--- src/rtl/player_move_ctrl_pkg.sv ---
// player_move_ctrl_pkg: tile codes, move directions and move FSM states shared by the map table and the player controller
package player_move_ctrl_pkg;

    localparam logic [2:0] MAP_ROAD0  = 3'b000;
    localparam logic [2:0] MAP_ROAD1  = 3'b001;
    localparam logic [2:0] MAP_WALL   = 3'b010;
    localparam logic [2:0] MAP_STAIRS = 3'b011;

    typedef enum logic [2:0] {
        DIR_NONE  = 3'd0,
        DIR_UP    = 3'd1,
        DIR_DOWN  = 3'd2,
        DIR_LEFT  = 3'd3,
        DIR_RIGHT = 3'd4
    } dir_t;

    typedef enum logic {
        S_IDLE  = 1'b0,
        S_QUERY = 1'b1
    } move_state_t;

    // Reserved codes 1xx are treated as wall.
    function automatic logic walkable(input logic [2:0] tile);
        return !tile[2] && tile != MAP_WALL;
    endfunction

endpackage

--- src/rtl/player_move_ctrl_if.sv ---
// player_move_ctrl_if: buttons, map read port and player status bundle
interface player_move_ctrl_if #(
    parameter int STEP_W = 10
);
    logic              btn_up;
    logic              btn_down;
    logic              btn_left;
    logic              btn_right;
    logic              sw_map;
    logic [5:0]        map_x;
    logic [5:0]        map_y;
    logic [2:0]        map_tile;
    logic [5:0]        pos_x;
    logic [5:0]        pos_y;
    logic [STEP_W-1:0] step_count;
    logic              on_stairs;
    logic              stairs_hit;
    logic              bump;
    logic              busy;

    modport master (
        input  btn_up, btn_down, btn_left, btn_right, sw_map, map_tile,
        output map_x, map_y, pos_x, pos_y, step_count, on_stairs, stairs_hit, bump, busy
    );

    modport slave (
        output btn_up, btn_down, btn_left, btn_right, sw_map, map_tile,
        input  map_x, map_y, pos_x, pos_y, step_count, on_stairs, stairs_hit, bump, busy
    );
endinterface

--- src/rtl/move_target_calc.sv ---
// move_target_calc: neighbour cell for a direction, bounds checked before any arithmetic
module move_target_calc
    import player_move_ctrl_pkg::*;
#(
    parameter int MAP_W = 20,
    parameter int MAP_H = 10
) (
    input  logic [5:0] pos_x,
    input  logic [5:0] pos_y,
    input  dir_t       dir,
    output logic [5:0] tgt_x,
    output logic [5:0] tgt_y,
    output logic       oob
);
    localparam logic [5:0] X_MAX = 6'(MAP_W - 1);
    localparam logic [5:0] Y_MAX = 6'(MAP_H - 1);

    // An out-of-range move leaves the target on the current cell.
    always_comb begin
        tgt_x = pos_x;
        tgt_y = pos_y;
        oob   = 1'b0;
        case (dir)
            DIR_UP:    if (pos_y == 6'd0)  oob = 1'b1; else tgt_y = pos_y - 6'd1;
            DIR_DOWN:  if (pos_y == Y_MAX) oob = 1'b1; else tgt_y = pos_y + 6'd1;
            DIR_LEFT:  if (pos_x == 6'd0)  oob = 1'b1; else tgt_x = pos_x - 6'd1;
            DIR_RIGHT: if (pos_x == X_MAX) oob = 1'b1; else tgt_x = pos_x + 6'd1;
            default:   oob = 1'b0;
        endcase
    end
endmodule

--- src/rtl/player_move_ctrl.sv ---
// player_move_ctrl: turns direction pulses into map-checked grid moves
module player_move_ctrl
    import player_move_ctrl_pkg::*;
#(
    parameter int MAP_W   = 20,
    parameter int MAP_H   = 10,
    parameter int START_X = 1,
    parameter int START_Y = 1,
    parameter int STEP_W  = 10
) (
    input logic                clk,
    input logic                rst,
    player_move_ctrl_if.master bus
);
    localparam logic [5:0] SX = 6'(START_X);
    localparam logic [5:0] SY = 6'(START_Y);

    move_state_t       state;
    move_state_t       state_next;
    dir_t              dir;
    logic [5:0]        tgt_x;
    logic [5:0]        tgt_y;
    logic              oob;
    logic              tgt_oob;
    logic              sw_map_q;
    logic              map_change;
    logic [5:0]        map_x;
    logic [5:0]        map_y;
    logic [5:0]        pos_x;
    logic [5:0]        pos_y;
    logic [STEP_W-1:0] step_count;
    logic              on_stairs;
    logic              stairs_hit;
    logic              bump;

    assign map_change = bus.sw_map != sw_map_q;

    // Fixed priority up > down > left > right; lower simultaneous pulses are dropped.
    always_comb begin
        dir = bus.btn_up    ? DIR_UP    :
              bus.btn_down  ? DIR_DOWN  :
              bus.btn_left  ? DIR_LEFT  :
              bus.btn_right ? DIR_RIGHT : DIR_NONE;
    end

    move_target_calc #(
        .MAP_W (MAP_W),
        .MAP_H (MAP_H)
    ) u_target (
        .pos_x (pos_x),
        .pos_y (pos_y),
        .dir   (dir),
        .tgt_x (tgt_x),
        .tgt_y (tgt_y),
        .oob   (oob)
    );

    // Move FSM state register.
    always_ff @(posedge clk) begin
        if (rst) state <= S_IDLE;
        else     state <= state_next;
    end

    // A map change abandons any query; every query lasts exactly one cycle.
    always_comb begin
        state_next = S_IDLE;
        if (!map_change && state == S_IDLE && dir != DIR_NONE) state_next = S_QUERY;
    end

    // Lookup address, committed position, step count and result pulses.
    always_ff @(posedge clk) begin
        if (rst) begin
            sw_map_q   <= bus.sw_map;
            tgt_oob    <= 1'b0;
            map_x      <= SX;
            map_y      <= SY;
            pos_x      <= SX;
            pos_y      <= SY;
            step_count <= '0;
            on_stairs  <= 1'b0;
            stairs_hit <= 1'b0;
            bump       <= 1'b0;
        end else begin
            sw_map_q   <= bus.sw_map;
            stairs_hit <= 1'b0;
            bump       <= 1'b0;
            if (map_change) begin
                map_x      <= SX;
                map_y      <= SY;
                pos_x      <= SX;
                pos_y      <= SY;
                step_count <= '0;
                on_stairs  <= 1'b0;
            end else if (state == S_IDLE) begin
                map_x   <= tgt_x;
                map_y   <= tgt_y;
                tgt_oob <= oob;
            end else if (!tgt_oob && walkable(bus.map_tile)) begin
                pos_x      <= map_x;
                pos_y      <= map_y;
                step_count <= step_count + STEP_W'(~&step_count);
                on_stairs  <= bus.map_tile == MAP_STAIRS;
                stairs_hit <= bus.map_tile == MAP_STAIRS;
            end else begin
                map_x <= pos_x;
                map_y <= pos_y;
                bump  <= 1'b1;
            end
        end
    end

    assign bus.map_x      = map_x;
    assign bus.map_y      = map_y;
    assign bus.pos_x      = pos_x;
    assign bus.pos_y      = pos_y;
    assign bus.step_count = step_count;
    assign bus.on_stairs  = on_stairs;
    assign bus.stairs_hit = stairs_hit;
    assign bus.bump       = bump;
    assign bus.busy       = state == S_QUERY;
endmodule

--- src/flat_wrapper.sv ---
// flat-port wrapper written by rule: the top's interface ports become plain ports
module player_move_ctrl_flat import player_move_ctrl_pkg::*;
#(
    parameter int MAP_W   = 20,
    parameter int MAP_H   = 10,
    parameter int START_X = 1,
    parameter int START_Y = 1,
    parameter int STEP_W  = 10
)
  (clk, rst, bus_btn_up, bus_btn_down, bus_btn_left, bus_btn_right, bus_sw_map, bus_map_tile, bus_map_x, bus_map_y, bus_pos_x, bus_pos_y, bus_step_count, bus_on_stairs, bus_stairs_hit, bus_bump, bus_busy);
  player_move_ctrl_if #(.STEP_W(STEP_W)) bus_i ();
  input logic clk;
  input logic rst;
  input wire logic [$bits(bus_i.btn_up)-1:0] bus_btn_up;
  input wire logic [$bits(bus_i.btn_down)-1:0] bus_btn_down;
  input wire logic [$bits(bus_i.btn_left)-1:0] bus_btn_left;
  input wire logic [$bits(bus_i.btn_right)-1:0] bus_btn_right;
  input wire logic [$bits(bus_i.sw_map)-1:0] bus_sw_map;
  input wire logic [$bits(bus_i.map_tile)-1:0] bus_map_tile;
  output wire logic [$bits(bus_i.map_x)-1:0] bus_map_x;
  output wire logic [$bits(bus_i.map_y)-1:0] bus_map_y;
  output wire logic [$bits(bus_i.pos_x)-1:0] bus_pos_x;
  output wire logic [$bits(bus_i.pos_y)-1:0] bus_pos_y;
  output wire logic [$bits(bus_i.step_count)-1:0] bus_step_count;
  output wire logic [$bits(bus_i.on_stairs)-1:0] bus_on_stairs;
  output wire logic [$bits(bus_i.stairs_hit)-1:0] bus_stairs_hit;
  output wire logic [$bits(bus_i.bump)-1:0] bus_bump;
  output wire logic [$bits(bus_i.busy)-1:0] bus_busy;
  assign bus_i.btn_up = bus_btn_up;
  assign bus_i.btn_down = bus_btn_down;
  assign bus_i.btn_left = bus_btn_left;
  assign bus_i.btn_right = bus_btn_right;
  assign bus_i.sw_map = bus_sw_map;
  assign bus_i.map_tile = bus_map_tile;
  assign bus_map_x = bus_i.map_x;
  assign bus_map_y = bus_i.map_y;
  assign bus_pos_x = bus_i.pos_x;
  assign bus_pos_y = bus_i.pos_y;
  assign bus_step_count = bus_i.step_count;
  assign bus_on_stairs = bus_i.on_stairs;
  assign bus_stairs_hit = bus_i.stairs_hit;
  assign bus_bump = bus_i.bump;
  assign bus_busy = bus_i.busy;
  player_move_ctrl #(.MAP_W(MAP_W), .MAP_H(MAP_H), .START_X(START_X), .START_Y(START_Y), .STEP_W(STEP_W)) u_core (.clk(clk), .rst(rst), .bus(bus_i));
endmodule
--- config.mk ---
export PLATFORM = asap7
export DESIGN_NAME = player_move_ctrl_flat
export DESIGN_NICKNAME = d
export VERILOG_FILES = /design/src/rtl/player_move_ctrl_pkg.sv /design/src/rtl/player_move_ctrl_if.sv /design/src/rtl/move_target_calc.sv /design/src/rtl/player_move_ctrl.sv /design/src/flat_wrapper.sv
export SDC_FILE = /design/constraint.sdc
export NUM_CORES = 1
export LEC_CHECK = 0
export BUFFER_PORTS_ARGS = -buffer_cell BUFx3_ASAP7_75t_R
export CORE_UTILIZATION = 45
export CORNER = TC
export CTS_CLUSTER_DIAMETER = 15
export DETAILED_ROUTE_END_ITERATION = 16
export GPL_ROUTABILITY_DRIVEN = 1
export PLACE_DENSITY_LB_ADDON = 0.25
export SYNTH_ARGS = -nofsm -noshare
export SYNTH_HDL_FRONTEND = slang
export SYNTH_SLANG_ARGS = --single-unit
--- constraint.sdc ---
# times in ps, capacitances in fF
create_clock -name clk -period 280 [get_ports clk]
set_input_delay 56 -clock clk [delete_from_list [all_inputs] [get_ports clk]]
set_output_delay 56 -clock clk [all_outputs]
set_load 5 [all_outputs]
=== Word level (Yosys, flattened, before mapping) ===
Index checks and enable logic that the tools add are counted.

* Flip-flop bits (word level): 40
* Latch bits: 0
* Memory bits (writable): 0
* ROM bits: 0
* Word-level logic and storage cells: 66
* Memories: 0

* Add/subtract/negate cells: 5
* Multipliers: 0
* Div/mod/pow operators: 0
* Magnitude comparators: 0
* Eq/ne operators: 9
* Shifts and indexed selects: 0
* Muxes and demuxes: 21
* Bitwise logic cells: 3
* Reduce and logical (&&, ||, !) cells: 17

{| class="wikitable"
|+ Operators with widths
! cell !! count
|-
| $mux W6 || 8
|-
| $pmux W6 S2 || 2
|-
| $add A6 B1 Y6 const B || 2
|-
| $logic_not A6 Y1 || 2
|-
| $mux W3 || 4
|-
| $sub A6 B1 Y6 const B || 2
|-
| $add A10 B1 Y10 || 1
|-
| $reduce_and A10 Y1 || 1
|-
| $eq A3 B2 Y1 const B || 3
|-
| $eq A6 B4 Y1 const B || 1
|-
| $eq A6 B5 Y1 const B || 1
|-
| $mux W1 || 6
|-
| $logic_and A1 B1 Y1 || 4
|-
| $logic_not A1 Y1 || 4
|-
| $pmux W1 S4 || 1
|-
| $reduce_and A2 Y1 || 2
|-
| $reduce_or A4 Y1 || 1
|-
| $eq A3 B1 Y1 const B || 1
|-
| $eq A3 B3 Y1 const B || 1
|-
| $ne A3 B2 Y1 const B || 1
|-
| $not A1 Y1 || 3
|-
| $reduce_bool A3 Y1 || 1
|-
| $reduce_or A3 Y1 || 1
|-
| $reduce_or A2 Y1 || 1
|-
| $ne A1 B1 Y1 || 1
|}

=== Longest topological paths before layout ===
Gate-level depths: netlist of run 1.

* Depth after elaboration: 7
* Mapped depth: 7
* Mapped depth without buffers: 5

=== Cells and area by module ===
From an unflattened synthesis of run 1, not the netlist that was laid out.

* Cells, all modules: 321
* Area, all modules: 36.654 um^2

{| class="wikitable"
|+ Modules (own cells, without submodules)
! module !! instances !! cells each !! area an instance (um^2) !! seq. area each (um^2)
|-
| player_move_ctrl || 1 || 207 || 25.967 || 11.664
|-
| move_target_calc || 1 || 114 || 10.687 || 0.000
|}

=== Worst setup path after synthesis of run 1 ===
No wires, ideal clock.

* Kind: flip-flop to flip-flop
* Start: register u_core.step_count[2], in the netlist u_core.bus.step_count[2]
* End: register u_core.step_count[1], in the netlist u_core.bus.step_count[1]
* Setup time: 17.2 ps
* Data arrival time: 234.6 ps
* Slack: 28.1 ps
* Cell stages (with the launch flop): 7
* Path through: DFFHQNx1 -> OR3x1 -> NOR3x1 -> OR4x1 -> BUFx3 -> XNOR2x2 -> AND2x2

* Word-level cells in the longest chain between the ends: 3

{| class="wikitable"
|+ Ends and longest elaborated chain
! what !! RTL line !! RTL
|-
| start, declared || player_move_ctrl.sv:31 || <nowiki>logic [STEP_W-1:0] step_count;</nowiki>
|-
| start signal, assigned || player_move_ctrl.sv:101 || <nowiki>step_count <= step_count + STEP_W'(~&step_count);</nowiki>
|-
| $reduce_and A10 Y1 || player_move_ctrl.sv:101 ||
|-
| $logic_not A1 Y1 || player_move_ctrl.sv:101 ||
|-
| $add A10 B1 Y10 || player_move_ctrl.sv:101 ||
|}

No other way between the ends.
A chain may end at the register's enable or synchronous reset.

=== Worst setup path after layout of run 1 ===
* Start: register u_core.state, in the netlist u_core.bus.busy
* End: output port bus_busy

{| class="wikitable"
|+ RTL lines
! what !! RTL line !! RTL
|-
| start, declared || player_move_ctrl.sv:18 || <nowiki>move_state_t state;</nowiki>
|-
| start signal, assigned || player_move_ctrl.sv:61 || <nowiki>else state <= state_next;</nowiki>
|-
| end, declared || flat_wrapper.sv:28 || <nowiki>output wire logic [$bits(bus_i.busy)-1:0] bus_busy;</nowiki>
|}

No word-level cell between the ends.

==> impl_metrics.py, run 1 <==
metrics = {
    "grt": {
        "grt.total_usage_pct": 7.82,
        "grt_pass1_vias": 2702,
        "overflow": 0,
        "grt_pass1_wl_um": 1240,
        "grt_max_degree": 24,
    },
    "final_layout": {
        "drive_above_1_share_pct": 40.2,
        "num-nets-final": 372,
        "fillers": 428,
        "final-seq-area_um2": 11.7,
        "area_delta_synth_final_pct": 20.9,
        "multiInputGateArea_um2": 20.3,
        "antenna_cells": 0,
        "final_area_um2": 43.4,
    },
    "floorplan": {
        "io_pins": 48,
        "die_h_um": 10.9,
        "coreArea_um2": 76.5,
        "rows": 32,
        "die_area_um2": 120,
        "die_w_um": 10.9,
        "start_util_pct": 46.9,
    },
    "timing": {
        "period_minus_slack_ps": 269,
        "setup_viol": 0,
        "final_hold_viol_count": 0,
        "relSlewSlack_pct": 77.8,
        "finalSetupTns_ps": 0,
        "maxSlewViolCount": 0,
        "rsz0062_at_grt": "false",
        "worst_slew_pin_slew_ps": 71.2,
        "finClkSkew_ps": 5.53,
        "finalCritPeriodShare_pct": 96.0,
        "clock.fmax_mhz": 3720,
    },
    "clocking": {
        "path_clk_slew_ps": 39,
        "clock-sinks": 40,
        "clock-root-buffer": "BUFx2",
        "cts_buffer_depth": 2,
        "cts_setup_buffers": 0,
        "h-tree-depth": 2,
        "cts-buffers-inserted": 5,
        "insertion_delay_ps": 56,
        "cts_tree": "built",
    },
    "drt": {
        "wl_per_cell_um": 1.78,
        "vias": 2967,
        "postRouteAntennaNets": 0,
        "first_pass_iters": 4,
        "wirelength_um": 760,
        "vias_per_cell": 6.95,
        "first_iter_violations": 75,
        "drc": 0,
    },
    "critical_path": {
        "cp_slowest_cell": "DFFHQNx1",
        "r2r_start": "u_core.bus.step_count[3]$_SDFFE_PP0P_",
        "path_cells": "INVx1, BUFx4f, BUFx3",
        "startpoint": "u_core.bus.busy$_SDFF_PP0_",
        "reg2reg_slack_ps": 14,
        "reg2reg_depth": 6,
        "r2r_end": "u_core.bus.step_count[5]$_SDFFE_PP0P_",
        "critical_path_class": "reg -> out",
        "cp_max_fo": 19,
        "required_ps": 224,
        "end_kind": "primary output",
        "max_stage_delay_ps": 65,
        "start_kind": "register",
        "worstPathArrival_ps": 213,
    },
    "logic_synthesis": {
        "syn-cell-area_um2": 35.9,
        "synthCells": 305,
        "syn_nets": 315,
        "synth.avg_cell_area_um2": 0.118,
        "synth.yosys.seq_area_share_pct": 32.5,
        "synth_warnings": 1,
        "synthDistinctLibCells": 32,
        "synth-seq-cells": 40,
    },
    "place": {
        "portBuffers": 47,
        "dpl_cell_area_um2": 42.3,
        "hpwl_um": 565,
        "gp_congestion": 0.542,
    },
    "pwr": {
        "p_per_area_nw_per_um2": 8740,
        "leakagePower_nw": 45.3,
        "peakVddDrop_mv": 1.96,
    },
    "job": {
        "max_cap_viol_count": 0,
    },
    "worst_hold_path": {
        "min_to": "u_core.sw_map_q$_DFF_P_",
        "hold-path-cell-count": 2,
        "hold_path_class": "in -> reg",
        "worstHoldStart": "bus_sw_map",
    },
    "status": {
        "status": "complete, no violations",
    },
}
## what timing repair did
action,in CTS,in global routing
resized for setup,0,1
endpoints found under the hold margin,1,0
setup endpoints to repair,0,1
hold buffers,1,0
## per-stage QoR
step	power, mW	utilization (%)	cells	hold WS [ps]	setup WS, ps
after floorplan	0.240	-	305	45.4	28.1
after global placement	0.256	55.2	418	57.0	20.3
after detailed placement	0.256	55.2	418	58.0	15.3
after CTS	0.381	56.7	427	11.4	5.35
after global routing	0.389	56.8	427	9.71	3.04
final	0.380	56.8	427	12.8	11.2
## cells by family (layout without fill, tap and decap cells)
group                     after synthesis  count (layout)  synth area share, %
buffers and inverters                  73             131                 11.1
xor gates and xnor gates                6               6                 2.68
DFF                                    40              40                 32.5
and+or+nand+nor                       106             106                 27.9
AOI/OAI and AO/OA                      80              80                 25.9
## state kept, by name (all words and copies together) (netlist names)
| register | count |
|---|---|
| u_core.sw_map_q | 1 |
| u_core.bus.pos_y | 6 |
| u_core.bus.on_stairs | 1 |
| u_core.bus.busy | 1 |
| u_core.bus.pos_x | 6 |
| u_core.tgt_oob | 1 |
| u_core.bus.map_x | 6 |
| u_core.bus.stairs_hit | 1 |
| u_core.bus.map_y | 6 |
| u_core.bus.step_count | 10 |
| u_core.bus.bump | 1 |
## worst max-delay path: cells and delay by family, from the launching register on
family,cells,cell delay (ps)
buf+inv,3,88
flops,1,65
## cells in the mapped netlist
master | count | area (µm²)
OAI21x1 | 6 | 0.700
NAND3x1 | 1 | 0.160
AND4x1 | 9 | 0.919
AND5x1 | 6 | 0.700
OR3x1 | 26 | 2.27
NOR2x1 | 8 | 0.700
NOR3x1 | 2 | 0.321
OR4x1 | 9 | 0.919
DFFHQNx1 | 40 | 11.7
XNOR2x2 | 5 | 0.802
AND4x2 | 1 | 0.117
AOI211x1 | 4 | 0.700
INVx2 | 1 | 0.0583
BUFx3 | 4 | 0.350
OR2x2 | 5 | 0.437
OR5x1 | 2 | 0.233
AND2x2 | 12 | 1.05
BUFx6f | 1 | 0.146
AND3x1 | 10 | 0.875
XOR2x2 | 1 | 0.160
OA211x2 | 24 | 2.80
BUFx2 | 17 | 1.24
AOI21x1 | 4 | 0.467
AO21x1 | 20 | 1.75
OA21x2 | 13 | 1.33
AO32x1 | 2 | 0.233
AO221x1 | 3 | 0.437
AO31x2 | 2 | 0.467
INVx1 | 50 | 2.19
OA222x2 | 1 | 0.175
NAND2x1 | 15 | 1.31
AO211x2 | 1 | 0.233
## layer usage
layer  wire (µm)  vias to the layer above  track usage (%)
M7             0                        -                0
M6             0                        0                0
M5            24                        0             2.17
M4            74                       32             2.46
M3           359                      181             15.4
M2           301                     1574             17.9
M1             -                     1180                -
## area by class of cell
class                           count  share of cell area (%)
Clock buffer                        7                    2.32
Clock inverter                      1                   0.168
Inverter                           51                    5.17
Multi-Input combinational cell    192                    46.7
Sequential cell                    40                    26.9
Tap cell                           64                    4.30
Timing Repair Buffer               72                    14.5
## power breakdown
part	total, mW	switching (mW)	internal, mW
registers	0.177	0.00311	0.173
clock network	0.131	0.0612	0.0699
logic	0.0721	0.0407	0.0314
## how the worst max path moves through the flow
stage,endpoint,slack (ps),depth (start not counted)
after floorplan,u_core.bus.step_count[1]$_SDFFE_PP0P_,28,6
after global placement,u_core.bus.step_count[6]$_SDFFE_PP0P_,20,6
after detailed placement,u_core.bus.step_count[5]$_SDFFE_PP0P_,15,6
after CTS,bus_busy,5,3
after global routing,bus_busy,3,3
final,bus_busy,11,3
## layout by cell type, fill, tap and decap left out, types with 8 or more instances in the layout
master	n
BUFx3	70
INVx1	50
DFFHQNx1	40
OR3x1	26
OA211x2	24
AO21x1	20
NAND2x1	15
OA21x2	13
AND2x2	12
AND3x1	10
AND4x1	9
OR4x1	9
NOR2x1	8
Note: power is estimated with default switching activity, not from simulation.
==> run 2, diff against run 1 <==
--- a/config.mk
+++ b/config.mk
@@ -12,6 +12,9 @@
 export DETAILED_ROUTE_END_ITERATION = 16
 export GPL_ROUTABILITY_DRIVEN = 1
 export PLACE_DENSITY_LB_ADDON = 0.25
+export SETUP_SLACK_MARGIN = 50.0
 export SYNTH_ARGS = -nofsm -noshare
 export SYNTH_HDL_FRONTEND = slang
+export SYNTH_HIERARCHICAL = 1
+export SYNTH_MINIMUM_KEEP_SIZE = 0
 export SYNTH_SLANG_ARGS = --single-unit
==> run 2 against run 1 <==
  * The run now ends with setup timing unresolved
  * Synthesized area is 2.1% higher
  * Global-route usage up 0.76 points
  * Highest routed layer unchanged
  * Via count grew 13%
==> impl_metrics.py, run 2 <==
metrics = {
    "status": {
        "status": "finished with violations",
        "violations": "setup timing",
    },
    "drt": {
        "drc": 0,
        "wirelength_um": 881,
        "vias": 3346,
        "postRouteAntennaNets": 0,
        "wl_per_cell_um": 1.75,
        "first_iter_violations": 109,
        "vias_per_cell": 6.67,
        "first_pass_iters": 4,
    },
    "final_layout": {
        "num-nets-final": 445,
        "largest-register": "u_core/bus.step_count",
        "drive_above_1_share_pct": 47.9,
        "post-route-util_pct": 64.7,
        "antenna_cells": 0,
        "final_cell_mix": "BUFx3 (91), INVx1 (55), DFFHQNx1 (40)",
        "largest_reg_flops": 10,
        "area_delta_synth_final_pct": 40.9,
        "final_common_cell": "BUFx3",
        "final_area_um2": 51.7,
    },
    "grt": {
        "grt.total_usage_pct": 8.57,
        "grt_max_degree": 18,
        "grt_pass1_vias": 2995,
        "overflow": 0,
        "grt_pass1_wl_um": 1390,
    },
    "logic_synthesis": {
        "ys_top_cells_by_area": "DFFHQNx1 (32%), INVx1 (8.9%), OR3x1 (6.9%), AND3x1 (5.7%), OA222x2 (4.8%)",
        "synth_warnings": 34,
        "synthDistinctLibCells": 37,
        "synth.yosys.seq_area_share_pct": 31.8,
        "yosysTopAreaCellShare_pct": 31.8,
        "synthArstFlopShare_pct": 0,
        "syn-cell-area_um2": 36.7,
        "synth-main-ff-cell": "DFFHQNx1",
        "synth.avg_cell_area_um2": 0.114,
        "synth_common_cells": "INVx1 (75), DFFHQNx1 (40), OR3x1 (29), AND3x1 (24), BUFx2 (15)",
        "syn_nets": 331,
        "synth_top_area_cell": "DFFHQNx1",
        "synth-seq-cells": 40,
        "synthCells": 321,
        "yosysMostFrequentCell": "INVx1",
    },
    "clocking": {
        "cts_tree": "built",
        "path_clk_slew_ps": 39,
        "clock-sinks": 40,
        "h-tree-depth": 2,
        "cts-buffers-inserted": 5,
        "clock-root-buffer": "BUFx2",
        "cts_buffer_depth": 2,
        "insertion_delay_ps": 56,
    },
    "place": {
        "hpwl_um": 614,
        "gp_congestion": 0.510,
        "portBuffers": 47,
        "dpl_cell_area_um2": 44.9,
        "dp_slack_ps": -40.7,
    },
    "critical_path": {
        "max_stage_delay_ps": 62,
        "crit_top_cell": "OR4x1",
        "critical_path_class": "reg -> reg",
        "cp_max_fo": 4,
        "start_kind": "register",
        "end_kind": "register",
        "worstPathArrival_ps": 324,
        "required_ps": 322,
        "cp_slowest_cell": "DFFHQNx1",
        "path_cells": "INVx2, OR4x1, OR4x1, BUFx3, OAI22x1, AO21x1, INVx1, OA222x2, NOR2x1",
    },
    "floorplan": {
        "coreArea_um2": 79.9,
        "rows": 33,
        "die_w_um": 11.0,
        "die_area_um2": 122,
        "start_util_pct": 45.9,
        "io_pins": 48,
        "die_h_um": 11.0,
    },
    "job": {
        "max_cap_viol_count": 0,
    },
    "pwr": {
        "peakVddDrop_mv": 1.95,
        "leakagePower_nw": 65.0,
        "p_per_area_nw_per_um2": 7010,
    },
    "timing": {
        "setup_viol": 1,
        "rsz0062_at_grt": "true",
        "worst_slack_ps": -2.63,
        "finalCritPeriodShare_pct": 101,
        "clock.fmax_mhz": 3540,
        "worst_slew_pin_slew_ps": 91.3,
        "finClkSkew_ps": 5.16,
        "finalSetupTns_ps": -2.63,
        "relSlewSlack_pct": 71.5,
        "final_hold_viol_count": 0,
        "period_minus_slack_ps": 283,
        "maxSlewViolCount": 0,
    },
    "worst_hold_path": {
        "hold_path_class": "in -> reg",
    },
}
[run 2: changes by cell type after synthesis, sizes merged, moves of 7 or more]
cell,change
AND2,-9
AND3,+15
AO21,-9
INV,+24
NAND2,-9
NOR2,+7
OA211,-10
OA222,+9
[run 2: cell type report]
class	instances	area [µm²]
Clock buffer	7	0.773
Clock inverter	1	0.102
Fill cell	407	28.2
Inverter	75	3.63
Multi-Input combinational cell	185	20.1
Sequential cell	40	11.7
Tap cell	66	1.92
Timing Repair Buffer	127	13.4
Timing Repair inverter	1	0.0437
[run 2: cell families (layout without fill, tap and decap cells)]
| logic type | Yosys count | count (layout) | synth area share (%) |
|---|---|---|---|
| AOI/OAI and AO/OA | 71 | 71 | 24.4 |
| xor gates and xnor gates | 4 | 4 | 1.83 |
| buffers and inverters | 96 | 211 | 13.9 |
| DFF | 40 | 40 | 31.8 |
| and+or+nand+nor | 110 | 110 | 28.0 |
[run 2: critical path, delay by kind of cell, from the launching register on]
| family | cells | cell delay, ps |
|---|---|---|
| flops | 1 | 62 |
| simple gates | 3 | 98 |
| compound gates | 3 | 61 |
| buf+inv | 3 | 47 |
[run 2: metal layers]
layer  vias to the layer above  wire length [µm]  global-route usage (%)
M5                           0                19                    2.01
M1                        1341                 -                       -
M7                           -                 0                       0
M2                        1721               339                    20.5
M6                           0                 0                       0
M4                          30                88                    1.81
M3                         254               432                    17.2
[run 2: per-stage QoR]
step                      cells  hold slack, ps  power, mW
after global placement      455            57.8      0.251
after CTS                   490            12.8      0.361
final                       502            13.2      0.362
after floorplan             321            45.4      0.233
after detailed placement    455            58.1      0.251
after global routing        502            11.6      0.370
[run 2: final timing paths]
kind | from | to | slack, ps | depth (start not counted)
setup / recovery | u_core/bus.pos_x[0]$_SDFFE_PP1P_ | u_core/bus.map_x[4]$_SDFF_PP0_ | -3 | 9
hold / removal | bus_sw_map | u_core/sw_map_q$_DFF_P_ | 13 | 2
setup reg to reg | u_core/bus.pos_x[0]$_SDFFE_PP1P_ | u_core/bus.map_x[4]$_SDFF_PP0_ | -3 | 9
hold reg to reg | u_core/bus.step_count[9]$_SDFFE_PP0P_ | u_core/bus.step_count[9]$_SDFFE_PP0P_ | 56 | 1
[run 2: what timing repair did]
item                                    4_1_cts  5_1_grt
hold buffers                                  1        0
cloned                                        1        0
resized for setup                            53       22
endpoints found under the hold margin         1        0
endpoints found under the setup margin       48       46
pin swaps                                    24       19
setup buffers                                25       12
[run 2: report_power, final]
group          leakage, nW  internal, mW  switching [mW]
registers             8.77         0.172         0.00196
logic                 55.1        0.0353          0.0420
clock network         1.08        0.0504          0.0602
total                 65.0         0.258           0.104
